### src/rtl/types_static_pkg.sv
// Shared types and increment helper for the types_static counter slice.
// Define TYPES_STATIC_SAT_EN to make every counter saturate at CNT_MAX instead of wrapping.
package types_static_pkg;

    typedef int cnt_t;

    localparam cnt_t CNT_MAX = 32'sh7FFF_FFFF;

    function automatic cnt_t cnt_inc(cnt_t v);
`ifdef TYPES_STATIC_SAT_EN
        return (v == CNT_MAX) ? v : v + 32'sd1;
`else
        // 32-bit two's complement: CNT_MAX + 1 wraps to the most negative value
        return v + 32'sd1;
`endif
    endfunction

endpackage

### src/rtl/types_static_cnt.sv
// Single event counter with synchronous active-high reset to INIT.
// Wrap or saturate behaviour comes from cnt_inc (TYPES_STATIC_SAT_EN).
module types_static_cnt
    import types_static_pkg::*;
#(
    parameter cnt_t INIT = 32'sd0
) (
    input  logic clk,
    input  logic rst,
    input  logic inc,
    output cnt_t q
);

    cnt_t q_q, q_d;

    always_comb begin
        q_d = q_q;
        if (inc) begin
            q_d = cnt_inc(q_q);
        end
    end

    always_ff @(posedge clk) begin
        if (rst) begin
            q_q <= INIT;
        end else begin
            q_q <= q_d;
        end
    end

    assign q = q_q;

endmodule

### src/rtl/types_static.sv
// Two-slot event counter with a shared total; k shows the addressed slot after this edge.
// Overflow is wrap-around unless TYPES_STATIC_SAT_EN is defined (saturate at CNT_MAX).
module types_static
    import types_static_pkg::*;
#(
    parameter cnt_t I_INIT = 32'sd7,
    parameter cnt_t K_INIT = 32'sd5
) (
    input  logic clk,
    input  logic rst,
    input  logic addr,
    input  logic data,
    output cnt_t i,
    output cnt_t k
);

    cnt_t slot0_q, slot1_q, total_q;
    cnt_t sel_q, sel_d;
    cnt_t k_q;

    types_static_cnt #(
        .INIT (K_INIT)
    ) u_slot0 (
        .clk (clk),
        .rst (rst),
        .inc (data && !addr),
        .q   (slot0_q)
    );

    types_static_cnt #(
        .INIT (K_INIT)
    ) u_slot1 (
        .clk (clk),
        .rst (rst),
        .inc (data && addr),
        .q   (slot1_q)
    );

    types_static_cnt #(
        .INIT (I_INIT)
    ) u_total (
        .clk (clk),
        .rst (rst),
        .inc (data),
        .q   (total_q)
    );

    // Mirror the addressed slot's next value so k includes this edge's increment
    always_comb begin
        sel_q = addr ? slot1_q : slot0_q;
        sel_d = sel_q;
        if (data) begin
            sel_d = cnt_inc(sel_q);
        end
    end

    always_ff @(posedge clk) begin
        if (rst) begin
            k_q <= K_INIT;
        end else begin
            k_q <= sel_d;
        end
    end

    assign i = total_q;
    assign k = k_q;

endmodule

### config.mk
export PLATFORM = ihp-sg13g2
export DESIGN_NAME = types_static
export DESIGN_NICKNAME = d
export VERILOG_FILES = /design/src/rtl/types_static_pkg.sv /design/src/rtl/types_static_cnt.sv /design/src/rtl/types_static.sv
export SDC_FILE = /design/constraint.sdc
export NUM_CORES = 1
export LEC_CHECK = 0
export BUFFER_PORTS_ARGS = -buffer_cell sg13g2_buf_2
export CORE_AREA = 30 30 211 214
export CTS_BUF_LIST = sg13g2_buf_4
export DETAILED_ROUTE_END_ITERATION = 8
export DIE_AREA = 0 0 241 244
export PLACE_DENSITY_LB_ADDON = 0.05
export SLEW_MARGIN = 15
export SYNTH_ARGS = -nofsm -noshare
export SYNTH_HDL_FRONTEND = slang
export SYNTH_SLANG_ARGS = --single-unit
### constraint.sdc
create_clock -name clk -period 1.4 [get_ports clk]
set_input_delay 0.14 -clock clk [delete_from_list [all_inputs] [get_ports clk]]
set_output_delay 0.14 -clock clk [all_outputs]
set_load 0.01 [all_outputs]
### ihp-sg13g2_excerpts/config.mk
# From ihp-sg13g2/config.mk (excerpt)
# The design's config.mk overrides what is set with ?=.
export DONT_USE_CELLS += \
sg13g2_lgcp_1 \
sg13g2_sighold \
sg13g2_slgcp_1 \
sg13g2_dfrbp_2
export CORE_MARGIN ?= 17.5
export PLACE_DENSITY ?= 0.65
export MIN_ROUTING_LAYER    ?= Metal2
export MAX_ROUTING_LAYER    ?= Metal5
### ihp-sg13g2_excerpts/tech.lef
# From ihp-sg13g2/lef/sg13g2_tech.lef (excerpt)
LAYER Metal2
  TYPE ROUTING ;
  DIRECTION VERTICAL ;
  PITCH 0.48 ;
  WIDTH 0.20 ;
END Metal2
LAYER Metal3
  TYPE ROUTING ;
  DIRECTION HORIZONTAL ;
  PITCH 0.42 ;
  WIDTH 0.20 ;
END Metal3
LAYER Metal4
  TYPE ROUTING ;
  DIRECTION VERTICAL ;
  PITCH 0.48 ;
  WIDTH 0.20 ;
END Metal4
LAYER Metal5
  TYPE ROUTING ;
  DIRECTION HORIZONTAL ;
  PITCH 0.42 ;
  WIDTH 0.20 ;
END Metal5
# From ihp-sg13g2/lef/sg13g2_stdcell.lef (excerpt)
SITE CoreSite
  CLASS CORE ;
  SIZE 0.48 BY 3.78 ;
END CoreSite
### ihp-sg13g2_excerpts/setRC.tcl
# From ihp-sg13g2/setRC.tcl (excerpt)
# Resistance in kohm and capacitance in pF, per um of wire. Final timing uses extracted values instead.
set_layer_rc -layer Metal2 -resistance 2.53519E-03 -capacitance 1.69121E-04
set_layer_rc -layer Metal3 -resistance 1.54329E-03 -capacitance 1.82832E-04
set_layer_rc -layer Metal4 -resistance 6.31424E-04 -capacitance 1.66454E-04
set_layer_rc -layer Metal5 -resistance 6.84051E-04 -capacitance 8.57431E-05
set_wire_rc -signal -resistance 2.07259E-03 -capacitance 1.73072E-04
set_wire_rc -clock -resistance 2.48603E-03 -capacitance 1.44812E-04
### ihp-sg13g2_excerpts/cells.lib
/* An excerpt, not the whole library; the values are those that the flow read. It holds, for a
   selection of cell families, the type with the most instances after synthesis (run 1). Some cells
   of the worst setup path after synthesis (run 1) are included. Some of that path's arcs have their
   delay table, with only the index points near the path's slews and loads. The other tables are
   samples, cut to their first index points. Everything else is left out. */
/* ihp-sg13g2/lib/sg13g2_stdcell_typ_1p20V_25C.lib */
library (sg13g2_stdcell_typ_1p20V_25C) {
  delay_model : table_lookup;
  capacitive_load_unit (1,pf);
  leakage_power_unit : "1pW";
  time_unit : "1ns";
  voltage_unit : "1V";
  nom_temperature : 25;
  nom_voltage : 1.2;
  operating_conditions (sg13g2_stdcell_typ_1p20V_25C) {
    process : 1;
    temperature : 25;
    voltage : 1.2;
  }
  power_lut_template (POWER_7x7ds1) {
    variable_1 : input_transition_time;
    variable_2 : total_output_net_capacitance;
  }
  lu_table_template (TIMING_DELAY_7x7ds1) {
    variable_1 : input_net_transition;
    variable_2 : total_output_net_capacitance;
  }
  power_lut_template (passive_POWER_7x1ds1) {
    variable_1 : input_transition_time;
  }
  cell (sg13g2_a21oi_1) {
    area : 9.072;
    pin (Y) {
      direction : "output";
      function : "!((A1*A2)+B1)";
      max_capacitance : 0.3;
      timing () {
        related_pin : "A2";
        timing_sense : negative_unate;
        timing_type : combinational;
        cell_rise (TIMING_DELAY_7x7ds1) {
          index_1 ("0.0186, 0.0966");
          index_2 ("0.001, 0.0234, 0.039");
          values ( \
            "0.0549455, 0.186451, 0.276798", \
            "0.0831245, 0.219637, 0.310125" \
          );
        }
      }
    }
    pin (A1) {
      direction : "input";
      capacitance : 0.00301392;
    }
    pin (A2) {
      direction : "input";
      capacitance : 0.00304949;
    }
    pin (B1) {
      direction : "input";
      capacitance : 0.00287829;
    }
  }
  cell (sg13g2_and4_1) {
    area : 14.5152;
    pin (X) {
      direction : "output";
      function : "(A*B*C*D)";
      max_capacitance : 0.3;
      timing () {
        related_pin : "C";
        timing_sense : positive_unate;
        timing_type : combinational;
        cell_rise (TIMING_DELAY_7x7ds1) {
          index_1 ("0.0186, 0.0966");
          index_2 ("0.001, 0.0234, 0.039");
          values ( \
            "0.135677, 0.218892, 0.264012", \
            "0.163985, 0.247489, 0.292928" \
          );
        }
      }
    }
    pin (A) {
      direction : "input";
      capacitance : 0.00236977;
    }
    pin (B) {
      direction : "input";
      capacitance : 0.00249579;
    }
    pin (C) {
      direction : "input";
      capacitance : 0.00249119;
    }
    pin (D) {
      direction : "input";
      capacitance : 0.00249915;
    }
  }
  cell (sg13g2_buf_1) {
    area : 7.2576;
    pin (X) {
      direction : "output";
      function : "A";
      max_capacitance : 0.3;
      timing () {
        related_pin : "A";
        timing_sense : positive_unate;
        timing_type : combinational;
        cell_fall (TIMING_DELAY_7x7ds1) {
          index_1 ("0.0186, 0.0966, 0.174");
          index_2 ("0.001, 0.0234");
          values ( \
            "0.0526983, 0.107891", \
            "0.0854813, 0.142136", \
            "0.105421, 0.163464" \
          );
        }
      }
    }
    pin (A) {
      direction : "input";
      capacitance : 0.00226339;
    }
  }
  cell (sg13g2_dfrbpq_1) {
    area : 48.9888;
    cell_leakage_power : 510.516;
    pin (Q) {
      direction : "output";
      function : "IQ";
      max_capacitance : 0.3;
      timing () {
        related_pin : "CLK";
        timing_sense : non_unate;
        timing_type : rising_edge;
        cell_rise (TIMING_DELAY_7x7ds1) {
          index_1 ("0.0186, 0.0966");
          index_2 ("0.001, 0.0234, 0.039");
          values ( \
            "0.156312, 0.221556, 0.264872", \
            "0.193883, 0.259702, 0.303134" \
          );
        }
      }
    }
    pin (CLK) {
      direction : "input";
      capacitance : 0.00276968;
      internal_power () {
        rise_power (passive_POWER_7x1ds1) {
          index_1 ("0.0186, 0.0966, 0.174");
          values ( \
            "0.0110468, 0.0106605, 0.0106869" \
          );
        }
      }
    }
    pin (D) {
      direction : "input";
      capacitance : 0.00141962;
    }
    pin (RESET_B) {
      direction : "input";
      capacitance : 0.00508666;
    }
    ff (IQ,IQN) {
      clear : "RESET_B'";
      clocked_on : "CLK";
      next_state : "D";
    }
  }
  cell (sg13g2_nand4_1) {
    area : 10.8864;
    pin (Y) {
      direction : "output";
      function : "!(A*B*C*D)";
      max_capacitance : 0.3;
      timing () {
        related_pin : "C";
        timing_sense : negative_unate;
        timing_type : combinational;
        cell_fall (TIMING_DELAY_7x7ds1) {
          index_1 ("0.0966, 0.174");
          index_2 ("0.001, 0.0234");
          values ( \
            "0.10484, 0.287102", \
            "0.122763, 0.31317" \
          );
        }
      }
    }
    pin (A) {
      direction : "input";
      capacitance : 0.00287103;
    }
    pin (B) {
      direction : "input";
      capacitance : 0.00301034;
    }
    pin (C) {
      direction : "input";
      capacitance : 0.00302907;
    }
    pin (D) {
      direction : "input";
      capacitance : 0.00299934;
    }
  }
  cell (sg13g2_nor2_1) {
    area : 7.2576;
    cell_leakage_power : 82.9235;
    pin (Y) {
      direction : "output";
      function : "!(A+B)";
      max_capacitance : 0.3;
      internal_power () {
        related_pin : "B";
        rise_power (POWER_7x7ds1) {
          index_1 ("0.0186, 0.0966");
          index_2 ("0.001, 0.0234");
          values ( \
            "0.00214703, 0.00254861", \
            "0.00206685, 0.00230515" \
          );
        }
      }
    }
    pin (A) {
      direction : "input";
      capacitance : 0.00304068;
    }
    pin (B) {
      direction : "input";
      capacitance : 0.00291906;
    }
  }
  cell (sg13g2_or2_1) {
    area : 9.072;
    pin (X) {
      direction : "output";
      function : "(A+B)";
      max_capacitance : 0.3;
      timing () {
        related_pin : "A";
        timing_sense : positive_unate;
        timing_type : combinational;
        cell_fall (TIMING_DELAY_7x7ds1) {
          index_1 ("0.0186, 0.0966");
          index_2 ("0.001, 0.0234");
          values ( \
            "0.0927283, 0.157376", \
            "0.122088, 0.187558" \
          );
        }
      }
    }
    pin (A) {
      direction : "input";
      capacitance : 0.00246875;
    }
    pin (B) {
      direction : "input";
      capacitance : 0.00229712;
    }
  }
  cell (sg13g2_or3_1) {
    area : 12.7008;
    pin (X) {
      direction : "output";
      function : "(A+B+C)";
      max_capacitance : 0.3;
      timing () {
        related_pin : "C";
        timing_sense : positive_unate;
        timing_type : combinational;
        cell_fall (TIMING_DELAY_7x7ds1) {
          index_1 ("0.0186, 0.0966");
          index_2 ("0.001, 0.0234");
          values ( \
            "0.11264, 0.18736", \
            "0.141305, 0.216676" \
          );
        }
      }
    }
    pin (A) {
      direction : "input";
      capacitance : 0.00259423;
    }
    pin (B) {
      direction : "input";
      capacitance : 0.00252763;
    }
    pin (C) {
      direction : "input";
      capacitance : 0.00240308;
    }
  }
  cell (sg13g2_xnor2_1) {
    area : 14.5152;
    cell_leakage_power : 194.767;
    pin (Y) {
      direction : "output";
      function : "!(A^B)";
      max_capacitance : 0.3;
    }
    pin (A) {
      direction : "input";
      capacitance : 0.00562179;
    }
    pin (B) {
      direction : "input";
      capacitance : 0.00508831;
    }
  }
}
# ---- The excerpt's cells in the synthesized netlist (run 1)
# cell n total_area_um2
set synth_cells_by_type {}
lappend synth_cells_by_type {dfrbpq_1 128 6270.6}
lappend synth_cells_by_type {nor2_1 126 914.5}
lappend synth_cells_by_type {xnor2_1 61 885.4}
lappend synth_cells_by_type {buf_1 42 304.8}
lappend synth_cells_by_type {nand4_1 26 283.0}
lappend synth_cells_by_type {a21oi_1 13 117.9}
lappend synth_cells_by_type {and4_1 8 116.1}
lappend synth_cells_by_type {or2_1 5 45.4}
lappend synth_cells_by_type {or3_1 3 38.1}
lappend synth_cells_by_type {{other types (24)} 310 3242.2}
lappend synth_cells_by_type {total 722 12218.1}

# ---- Slew, load and delay along the worst setup path after synthesis (run 1)
# Ideal clock, no wire load.
dict set report synth_launch {
  path_kind {register to register}
  launch_clk_at_ns 0.0000
}
# cell arc edge_in_out input_transition_ns fanout load_pF cell_delay_ns
set synth_path_arcs {}
lappend synth_path_arcs {dfrbpq_1 CLK->Q rise->rise 0.0000 4 0.0214 0.2068}
lappend synth_path_arcs {and4_1 C->X rise->rise 0.0956 1 0.0023 0.1685}
lappend synth_path_arcs {buf_1 A->X rise->rise 0.0368 6 0.0199 0.1130}
lappend synth_path_arcs {and4_1 C->X rise->rise 0.0900 1 0.0023 0.1664}
lappend synth_path_arcs {buf_1 A->X rise->rise 0.0375 7 0.0231 0.1226}
lappend synth_path_arcs {nand4_1 C->Y rise->fall 0.1026 1 0.0022 0.1163}
lappend synth_path_arcs {buf_1 A->X fall->fall 0.0768 7 0.0200 0.1250}
lappend synth_path_arcs {or2_1 A->X fall->fall 0.0707 3 0.0086 0.1345}
lappend synth_path_arcs {or3_1 C->X fall->fall 0.0475 1 0.0030 0.1300}
lappend synth_path_arcs {a21oi_1 A2->Y fall->rise 0.0345 1 0.0014 0.0631}
dict set report synth_path_end {
  arrival_ns 1.3462
  required_time_ns 1.2736
  slack_ns -0.0726
}

==> results of run 1 <==
[cell usage in the layout, fill, tap and decap left out, types with 4 or more instances in the layout]
cell type / Yosys / routed
nor2b_1: 6 / 4
tiehi: 1 / 128
and4_1: 8 / 6
xor2_1: 41 / 41
buf_1: 42 / 134
nor3_1: 37 / 14
xnor2_1: 61 / 61
inv_1: 26 / 26
a21oi_1: 13 / 12
nand2b_1: 8 / 8
nor2_2: 1 / 11
nand2_2: 1 / 4
a221oi_1: 5 / 5
nand2_1: 40 / 37
nor2_1: 126 / 116
buf_2: 8 / 100
a21o_1: 6 / 6
dfrbpq_2: 0 / 8
mux2_1: 14 / 14
dfrbpq_1: 128 / 120
nand3b_1: 7 / 7
nand4_1: 26 / 26
nand3_1: 41 / 41
and2_1: 15 / 15
nor3_2: 0 / 23
nor4_2: 2 / 10
buf_4: 0 / 58
buf_8: 3 / 9
or2_1: 5 / 5
o21ai_1: 23 / 23
and3_1: 8 / 7
[cell families (layout without fill, tap and decap cells)]
kind of cell / count (synthesis) / in the layout / synth area share [%]
mux: 14 / 14 / 2.079
compound gates: 50 / 50 / 4.157
flops: 128 / 128 / 51.32
other cells: 1 / 128 / 0.05940
xor+xnor: 102 / 102 / 12.12
buf+inv: 80 / 329 / 5.198
simple gates: 347 / 347 / 25.07
[repair_timing]
item	in CTS	in global routing
gates resized for setup	24	54
hold endpoints to repair	4	0
hold buffers	1	0
setup buffers	6	16
setup endpoints to repair	37	58
pin swaps	9	41
[final timing paths]
| path | startpoint | to | depth (start not counted) |
|---|---|---|---|
| min reg2reg | u_slot0.q[31]$_SDFFE_PP0P_ | u_slot0.q[31]$_SDFFE_PP0P_ | 2 |
| min | data | u_total.q[1]$_SDFFE_PP1P_ | 5 |
| max | u_slot1.q[5]$_SDFFE_PP0P_ | k[17]$_SDFF_PP0_ | 9 |
| max reg2reg | u_slot1.q[5]$_SDFFE_PP0P_ | k[17]$_SDFF_PP0_ | 9 |
[tightest hold or removal path, stage by stage]
cell     delay (ps)
buf_2            80
buf_2            90
nand2_1          50
xor2_1           60
nand2_1          40
[through the flow]
| stage | cells | hold slack (ps) | power, µW | setup WS, ps | cell area (µm²) |
|---|---|---|---|---|---|
| floorplan | 849 | 298.1 | 5204 | -69.64 | 13150 |
| global placement | 1027 | 307.9 | 5293 | -167.6 | 14650 |
| detailed placement | 1027 | 319.9 | 5295 | -161.5 | 14650 |
| CTS | 1083 | 116.1 | 7546 | -40.50 | 15570 |
| global route | 1098 | 112.7 | 7776 | -99.75 | 15970 |
| finish | 1098 | 134.9 | 7499 | 31.21 | 15970 |
[Yosys cell counts (all sizes together) (3+ instances only)]
library cell  number
nor3              37
buf               54
nand3b             7
a21o               6
a21oi             13
nand4             26
nand3             41
dfrbpq           128
and3               8
or3                3
nand2b             8
or2                5
o21ai             23
xnor2             61
nor4              13
a221oi             5
inv               26
nor2b              6
nand2             41
a22oi              3
nor2             127
and2              15
mux2              14
and4               8
xor2              41
[registers in the layout, indices dropped and copies added (netlist names)]
register   flops
k             32
u_slot0.q     32
u_slot1.q     32
u_total.q     32
[per-layer routing]
metal	part of all wire, %	GRT usage [%]	vias up
Metal1	-	-	3142
Metal2	55	13.63	2465
Metal3	45	9.017	40
Metal4	0.51	0	0
Metal5	0	0	-
[where the power goes]
part           internal (µW)  switching [µW]
Combinational            105             172
Clock                   1270             966
Sequential              4970            16.7
[layout make-up]
type / count / area [µm²]
flip-flops and latches: 128 / 6285
clock buffers: 49 / 711.2
multi-input cells: 513 / 5623
inverters: 26 / 141.5
fillers: 2001 / 16770
repair buffers: 254 / 2284
tie cells: 128 / 929.0
==> flow_summary.yaml, run 1 <==
run_status:
  status: "finished with violations"
  violations: "max-fanout violations"
layout:
  n_antenna_cell: 0
  layout-drive-gt1-share_pct: 20.95
  nNetsFinal: 1104
  area_delta_synth_final_pct: 30.74
  final_util_pct: 48.78
placement:
  finalWeightedCongestion: 0.5151
  hpwl_um: 18600
  io_buffer_count: 67
global_routing:
  gr-usage-all-layers_pct: 5.533
  grt_pass1_wl_um: 37810
  grt_max_degree: 17
  antenna_found_initial: 0
  grt_pass1_vias: 5934
  grt_overflow: 0
setup_path:
  crit_family: "simple AND/OR/NAND/NOR gates"
  cp.arrival_ps: 1630
  critPathMaxFanout: 7
  path_buf_inv: 3
  worstPathRequired_ps: 1660
  path_cells: "buf_1 -> nand3_1 -> a22oi_1 -> nand3_1 -> buf_8 -> buf_16 -> nor3_2 -> xnor2_1 -> nor2_2"
  cpPeakStageDelay_ps: 190
  endpoint_kind: "register"
  path_common_cell: "nand3_1"
  slowest_stage: "dfrbpq_1"
  r2r_setup_slack_ps: 30
  worst_setup_path_start_kind: "register"
  critical_path_class: "reg2reg"
timing:
  slew_viol_final: 0
  post-route-period-util_pct: 97.77
  rsz0062_at_grt: "true"
  drv_fanout: 1
  slew_headroom_pct: 89.04
  finClkSkew_ps: 10.26
  finalSetupViolations: 0
  min_period_ps: 1369
  tns_ps: 0
  fmax_ghz: 0.7306
  worstMarginPinSlew_ps: 274.8
  hold_violations: 0
floorplan:
  die_w_um: 241
  die_h_um: 244
  pin_count: 68
  row_count: 48
  core_mm2: 0.03275
  dieArea_mm2: 0.05880
  initial_core_util_pct: 37.31
  tap_cells: 0
routing:
  first_iter_violations: 170
  wl_metal4_um: 121
  routedWlPerCell_um: 21.82
  metal2_length_um: 13120
  viasPerCell: 5.143
  num_vias: 5647
  drtAntennaViolNets: 0
  route.metal3.wl_um: 10720
  wl_um: 23960
  drc: 0
  dr.pass1.iters: 4
yosys:
  ys_seq_area_share_pct: 51.32
  yosysWarnings: 1
  synth_cell_type_count: 33
  synthFlopType: "dfrbpq_1"
  synth-seq-cells: 128
  synth_area_leaders: "dfrbpq_1, nor2_1, xnor2_1, xor2_1, nand3_1"
  synth_area_leader_cell: "dfrbpq_1"
  syn_inst: 722
  synth_top_area_share_pct: 51.32
  syn_area_mm2: 0.01222
  synth_area_per_cell_um2: 16.92
clock_tree:
  cts_buffer_depth: 3
  cts.clk_slew.worst_paths_ps: 40
  clk_latency_ps: 390
  cts-root-buf: "buf_4"
  cts_buffers: 49
  cts_tree: "done"
  htree_levels: 5
  cts_sinks: 128
job:
  drv_cap: 0
pwr:
  p_leak_uw: 1.103
  irDropWorstVdd_mv: 9.078
  powerDensity_mw_per_mm2: 469.4
min_path:
  hold_class: "in2reg"
(Power assumes the default switching activity.)
==> inputs of run 2 (changes only) <==
Settings changed: BUFFER_PORTS_ARGS -buffer_cell sg13g2_buf_2 to not set, DONT_BUFFER_PORTS set to 1.
==> run 2 against run 1 <==
Compared with the run above:
- highest routed layer is now Metal5
- the run ends with negative hold slack, max-fanout violations, negative setup slack unresolved
- critical path type unchanged
- register-to-register slack worse by 60 ps
- clock skew up 8.9 ps
- hold slack got worse by 160 ps
- cell area decreased by 3.1%
- largest cell class unchanged
==> flow_summary.yaml, run 2 (synthesized netlist as in run 1, its figures left out) <==
clock_tree:
  cts_sinks: 128
  cts_buffers: 49
  htree_levels: 5
  cts.clk_slew.worst_paths_ps: 40
  cts-root-buf: "buf_4"
  cts_tree: "done"
  cts_buffer_depth: 3
  clk_latency_ps: 400
pwr:
  powerDensity_mw_per_mm2: 485.8
  p_leak_uw: 1.130
  irDropWorstVdd_mv: 10.82
floorplan:
  row_count: 48
  pin_count: 68
  tap_cells: 0
  initial_core_util_pct: 37.31
  core_mm2: 0.03275
  die_h_um: 244
  dieArea_mm2: 0.05880
  die_w_um: 241
placement:
  hpwl_um: 16980
  finalWeightedCongestion: 0.5250
  io_buffer_count: 0
  placed_cell_area_mm2: 0.01355
timing:
  finalSetupViolations: 13
  hold_violations: 2
  finClkSkew_ps: 19.20
  min_period_ps: 1425
  fmax_ghz: 0.7017
  slew_headroom_pct: 88.37
  hold_slack_ps: -29.93
  worstMarginPinSlew_ps: 291.7
  tns_ps: -138.5
  post-route-period-util_pct: 101.8
  worst_slack_ps: -25.04
  drv_fanout: 2
  slew_viol_final: 0
  rsz0062_at_grt: "true"
layout:
  layout_commonest_cell: "tiehi"
  layout-drive-gt1-share_pct: 15.75
  design_area_mm2: 0.01548
  n_antenna_cell: 0
  fill_cells: 2010
  nNetsFinal: 1022
  final_cell_mix: "tiehi, nor2_1, dfrbpq_1"
  area_delta_synth_final_pct: 26.70
routing:
  dr.pass1.iters: 4
  wl_um: 24730
  wl_metal4_um: 318
  first_iter_violations: 246
  routedWlPerCell_um: 24.34
  drtAntennaViolNets: 0
  drc: 0
  num_vias: 5495
  route.metal3.wl_um: 11120
  metal2_length_um: 13270
  viasPerCell: 5.408
global_routing:
  grt_pass1_wl_um: 37560
  grt_pass1_vias: 5562
  gr-usage-all-layers_pct: 5.556
  antenna_found_initial: 0
  grt_overflow: 0
  grt_max_degree: 117
run_status:
  violations: "negative hold slack, max-fanout violations, negative setup slack"
  status: "finished with violations"
setup_path:
  critical_path_class: "reg2reg"
  r2r_start: "u_slot1.q[9]$_SDFFE_PP0P_"
  worstPathRequired_ps: 1670
  worst_setup_path_start_kind: "register"
  cp.arrival_ps: 1690
  critPathMaxFanout: 4
  startpoint: "u_slot1.q[9]$_SDFFE_PP0P_"
  endpoint_kind: "register"
min_path:
  hold_start: "addr"
  hold_class: "in2reg"
job:
  drv_cap: 0
-- run 2: cell count changes in the layout (fill, tap and decap cells not counted), sizes merged --
cell and change:
buf -99, dlygate4sd3 +17
-- run 2: repair_timing --
action / in CTS / in global routing
hold endpoints to repair: 121 / 102
resized for setup: 20 / 80
setup endpoints to repair: 30 / 63
pin swaps: 5 / 52
hold buffers: 17 / 2
setup buffers: 6 / 34
-- run 2: worst paths after layout --
kind	endpoint	slack, ps	cells past startpoint
worst max-delay path	u_slot1.q[31]$_SDFFE_PP0P_	-30	7
worst min-delay path	k[23]$_SDFF_PP0_	-30	3
worst max register to register	u_slot1.q[31]$_SDFFE_PP0P_	-30	7
worst min register to register	u_slot0.q[31]$_SDFFE_PP0P_	320	2
-- run 2: worst max-delay path, cell delays in order (launching register included) --
cell and delay (ps):
dfrbpq_1 190, nand4_1 200, nor4_2 190, buf_2 150
and4_2 220, nand4_1 160, xor2_1 140, nor2_2 50
-- run 2: cell type report --
type	instances	area, µm²	share of cell area [%]
Tie cell	128	929.0	6.001
Timing Repair Buffer	172	1798	11.62
Multi-Input combinational cell	513	5603	36.19
Clock buffer	49	711.2	4.594
Sequential cell	128	6298	40.68
Inverter	26	141.5	0.9142
-- run 2: power breakdown --
part | internal, µW | switching [µW]
Sequential | 4970 | 18.7
Clock | 1270 | 996
Combinational | 116 | 148
Total | 6360 | 1160
-- run 2: stage by stage --
step | total power [µW] | cells | setup WS [ps] | util (%)
after floorplan | 5204 | 849 | -69.64 | -
after global placement | 5193 | 909 | -100.8 | 41.38
after detailed placement | 5195 | 909 | -129.5 | 41.38
after CTS | 7502 | 981 | -38.61 | 44.94
after global routing | 7787 | 1016 | -140.7 | 47.27
final | 7520 | 1016 | -25.04 | 47.27
-- run 2: per-layer routing --
| metal | vias to the layer above | share of wire, % | global-route usage (%) |
|---|---|---|---|
| Metal1 | 2973 | - | - |
| Metal4 | 4 | 1.3 | 0 |
| Metal2 | 2438 | 54 | 13.54 |
| Metal3 | 80 | 45 | 9.167 |
| Metal5 | - | 0.10 | 0 |
==> inputs of run 3 (changes only) <==
Settings changed: RECOVER_POWER set to 100.
==> run 3 against run 2 <==
Compared with the run above:
- largest cell class unchanged
- critical path depth is the same
- sequential share of layout area rose by 0.077 points
- global-route usage is the same
- critical endpoint unchanged
- sequential cell count unchanged
- the run still ends with negative hold slack, max-fanout violations, negative setup slack unresolved
==> flow_summary.yaml, run 3 (synthesized netlist as in run 1, its figures left out) <==
run_status:
  status: "finished with violations"
  violations: "negative hold slack, max-fanout violations, negative setup slack"
timing:
  rsz0062_at_grt: "true"
  slew_headroom_pct: 88.37
  post-route-period-util_pct: 101.8
  hold_slack_ps: -29.75
  worst_slack_ps: -24.91
  hold_violations: 2
  min_period_ps: 1425
  finalSetupViolations: 14
  tns_ps: -151.1
  fmax_ghz: 0.7018
  slew_viol_final: 0
  drv_fanout: 2
  finClkSkew_ps: 18.91
  worstMarginPinSlew_ps: 291.6
setup_path:
  cp.arrival_ps: 1690
  critPathMaxFanout: 4
  worst_setup_path_start_kind: "register"
  r2r_start: "u_slot1.q[9]$_SDFFE_PP0P_"
  worst-r2r-cell-count: 7
  worstPathRequired_ps: 1670
  endpoint_kind: "register"
  r2r_setup_slack_ps: -20
  r2r-end: "u_slot1.q[31]$_SDFFE_PP0P_"
  startpoint: "u_slot1.q[9]$_SDFFE_PP0P_"
  critical_path_class: "reg2reg"
clock_tree:
  htree_levels: 5
  cts_tree: "done"
  cts_sinks: 128
  clk_latency_ps: 400
  cts_buffers: 49
  cts-root-buf: "buf_4"
  cts.clk_slew.worst_paths_ps: 40
  cts_buffer_depth: 3
global_routing:
  grt_max_degree: 117
  grt_pass1_wl_um: 37560
  grt_overflow: 0
  grt_pass1_vias: 5562
  antenna_found_initial: 0
  gr-usage-all-layers_pct: 5.556
layout:
  area_delta_synth_final_pct: 26.46
  final_cell_mix: "tiehi, nor2_1, buf_1"
  layout-drive-gt1-share_pct: 14.96
  n_antenna_cell: 0
  design_area_mm2: 0.01545
  fill_cells: 2014
  nNetsFinal: 1022
  layout_commonest_cell: "tiehi"
  final_util_pct: 47.19
job:
  drv_cap: 0
pwr:
  powerDensity_mw_per_mm2: 486.4
  power_uw: 7516
  irDropWorstVdd_mv: 10.82
  p_leak_uw: 1.130
placement:
  hpwl_um: 16980
  io_buffer_count: 0
  placed_cell_area_mm2: 0.01355
  finalWeightedCongestion: 0.5250
min_path:
  whs_endpoint: "k[23]$_SDFF_PP0_"
  hold_start: "addr"
  hold_class: "in2reg"
  hold_depth: 3
routing:
  wl_um: 24720
  drtAntennaViolNets: 0
  viasPerCell: 5.417
  routedWlPerCell_um: 24.33
  dr.pass1.iters: 4
  drc: 0
  num_vias: 5504
  first_iter_violations: 228
floorplan:
  dieArea_mm2: 0.05880
  pin_count: 68
  die_h_um: 244
  die_w_um: 241
  tap_cells: 0
  row_count: 48
  initial_core_util_pct: 37.31
  core_mm2: 0.03275
==> run 3: area by class of cell <==
class                           instances  area (µm²)  area share, %
Timing Repair Buffer                  172        1784          11.54
Tie cell                              128       929.0          6.012
Clock buffer                           49       711.2          4.603
Multi-Input combinational cell        513        5588          36.17
Inverter                               26       141.5         0.9159
Sequential cell                       128        6298          40.76
==> run 3: critical path, cell delays in order (launching register included) <==
cell and delay (ps):
dfrbpq_1 190, nand4_1 200, nor4_2 190, buf_2 150, and4_2 220, nand4_1 160, xor2_1 140, nor2_2 50
==> run 3: repair_timing <==
action | in CTS | in global routing
hold buffers | 17 | 2
pin swaps | 5 | 52
gates resized for setup | 20 | 80
setup endpoints to repair | 30 | 63
setup buffers | 6 | 34
hold endpoints to repair | 121 | 102
==> run 3: per-layer routing <==
metal   up-vias  wire [µm]  track usage (%)
Metal5        -         36                0
Metal4        4        311                0
Metal3       72      11100            9.167
Metal2     2453      13270            13.54
Metal1     2975          -                -
==> run 3: through the flow <==
stage | cells | setup slack, ps
floorplan | 849 | -69.64
global placement | 909 | -100.8
detailed placement | 909 | -129.5
CTS | 981 | -38.61
global route | 1016 | -140.7
finish | 1016 | -24.91
==> run 3: report_power, final <==
part / internal [µW] / total (µW) / switching (µW)
Clock: 1270 / 2270 / 994
Combinational: 114 / 261 / 147
Sequential: 4970 / 4990 / 18.7
==> run 3: worst max-delay path by stage <==
stage | to | slack, ps | depth (start not counted)
after floorplan | u_slot1.q[31]$_SDFFE_PP0P_ | -70 | 8
after detailed placement | u_slot1.q[31]$_SDFFE_PP0P_ | -130 | 8
after global placement | u_slot1.q[31]$_SDFFE_PP0P_ | -100 | 8
after CTS | u_slot1.q[31]$_SDFFE_PP0P_ | -40 | 8
after global routing | u_slot1.q[31]$_SDFFE_PP0P_ | -140 | 8
final | u_slot1.q[31]$_SDFFE_PP0P_ | -20 | 7
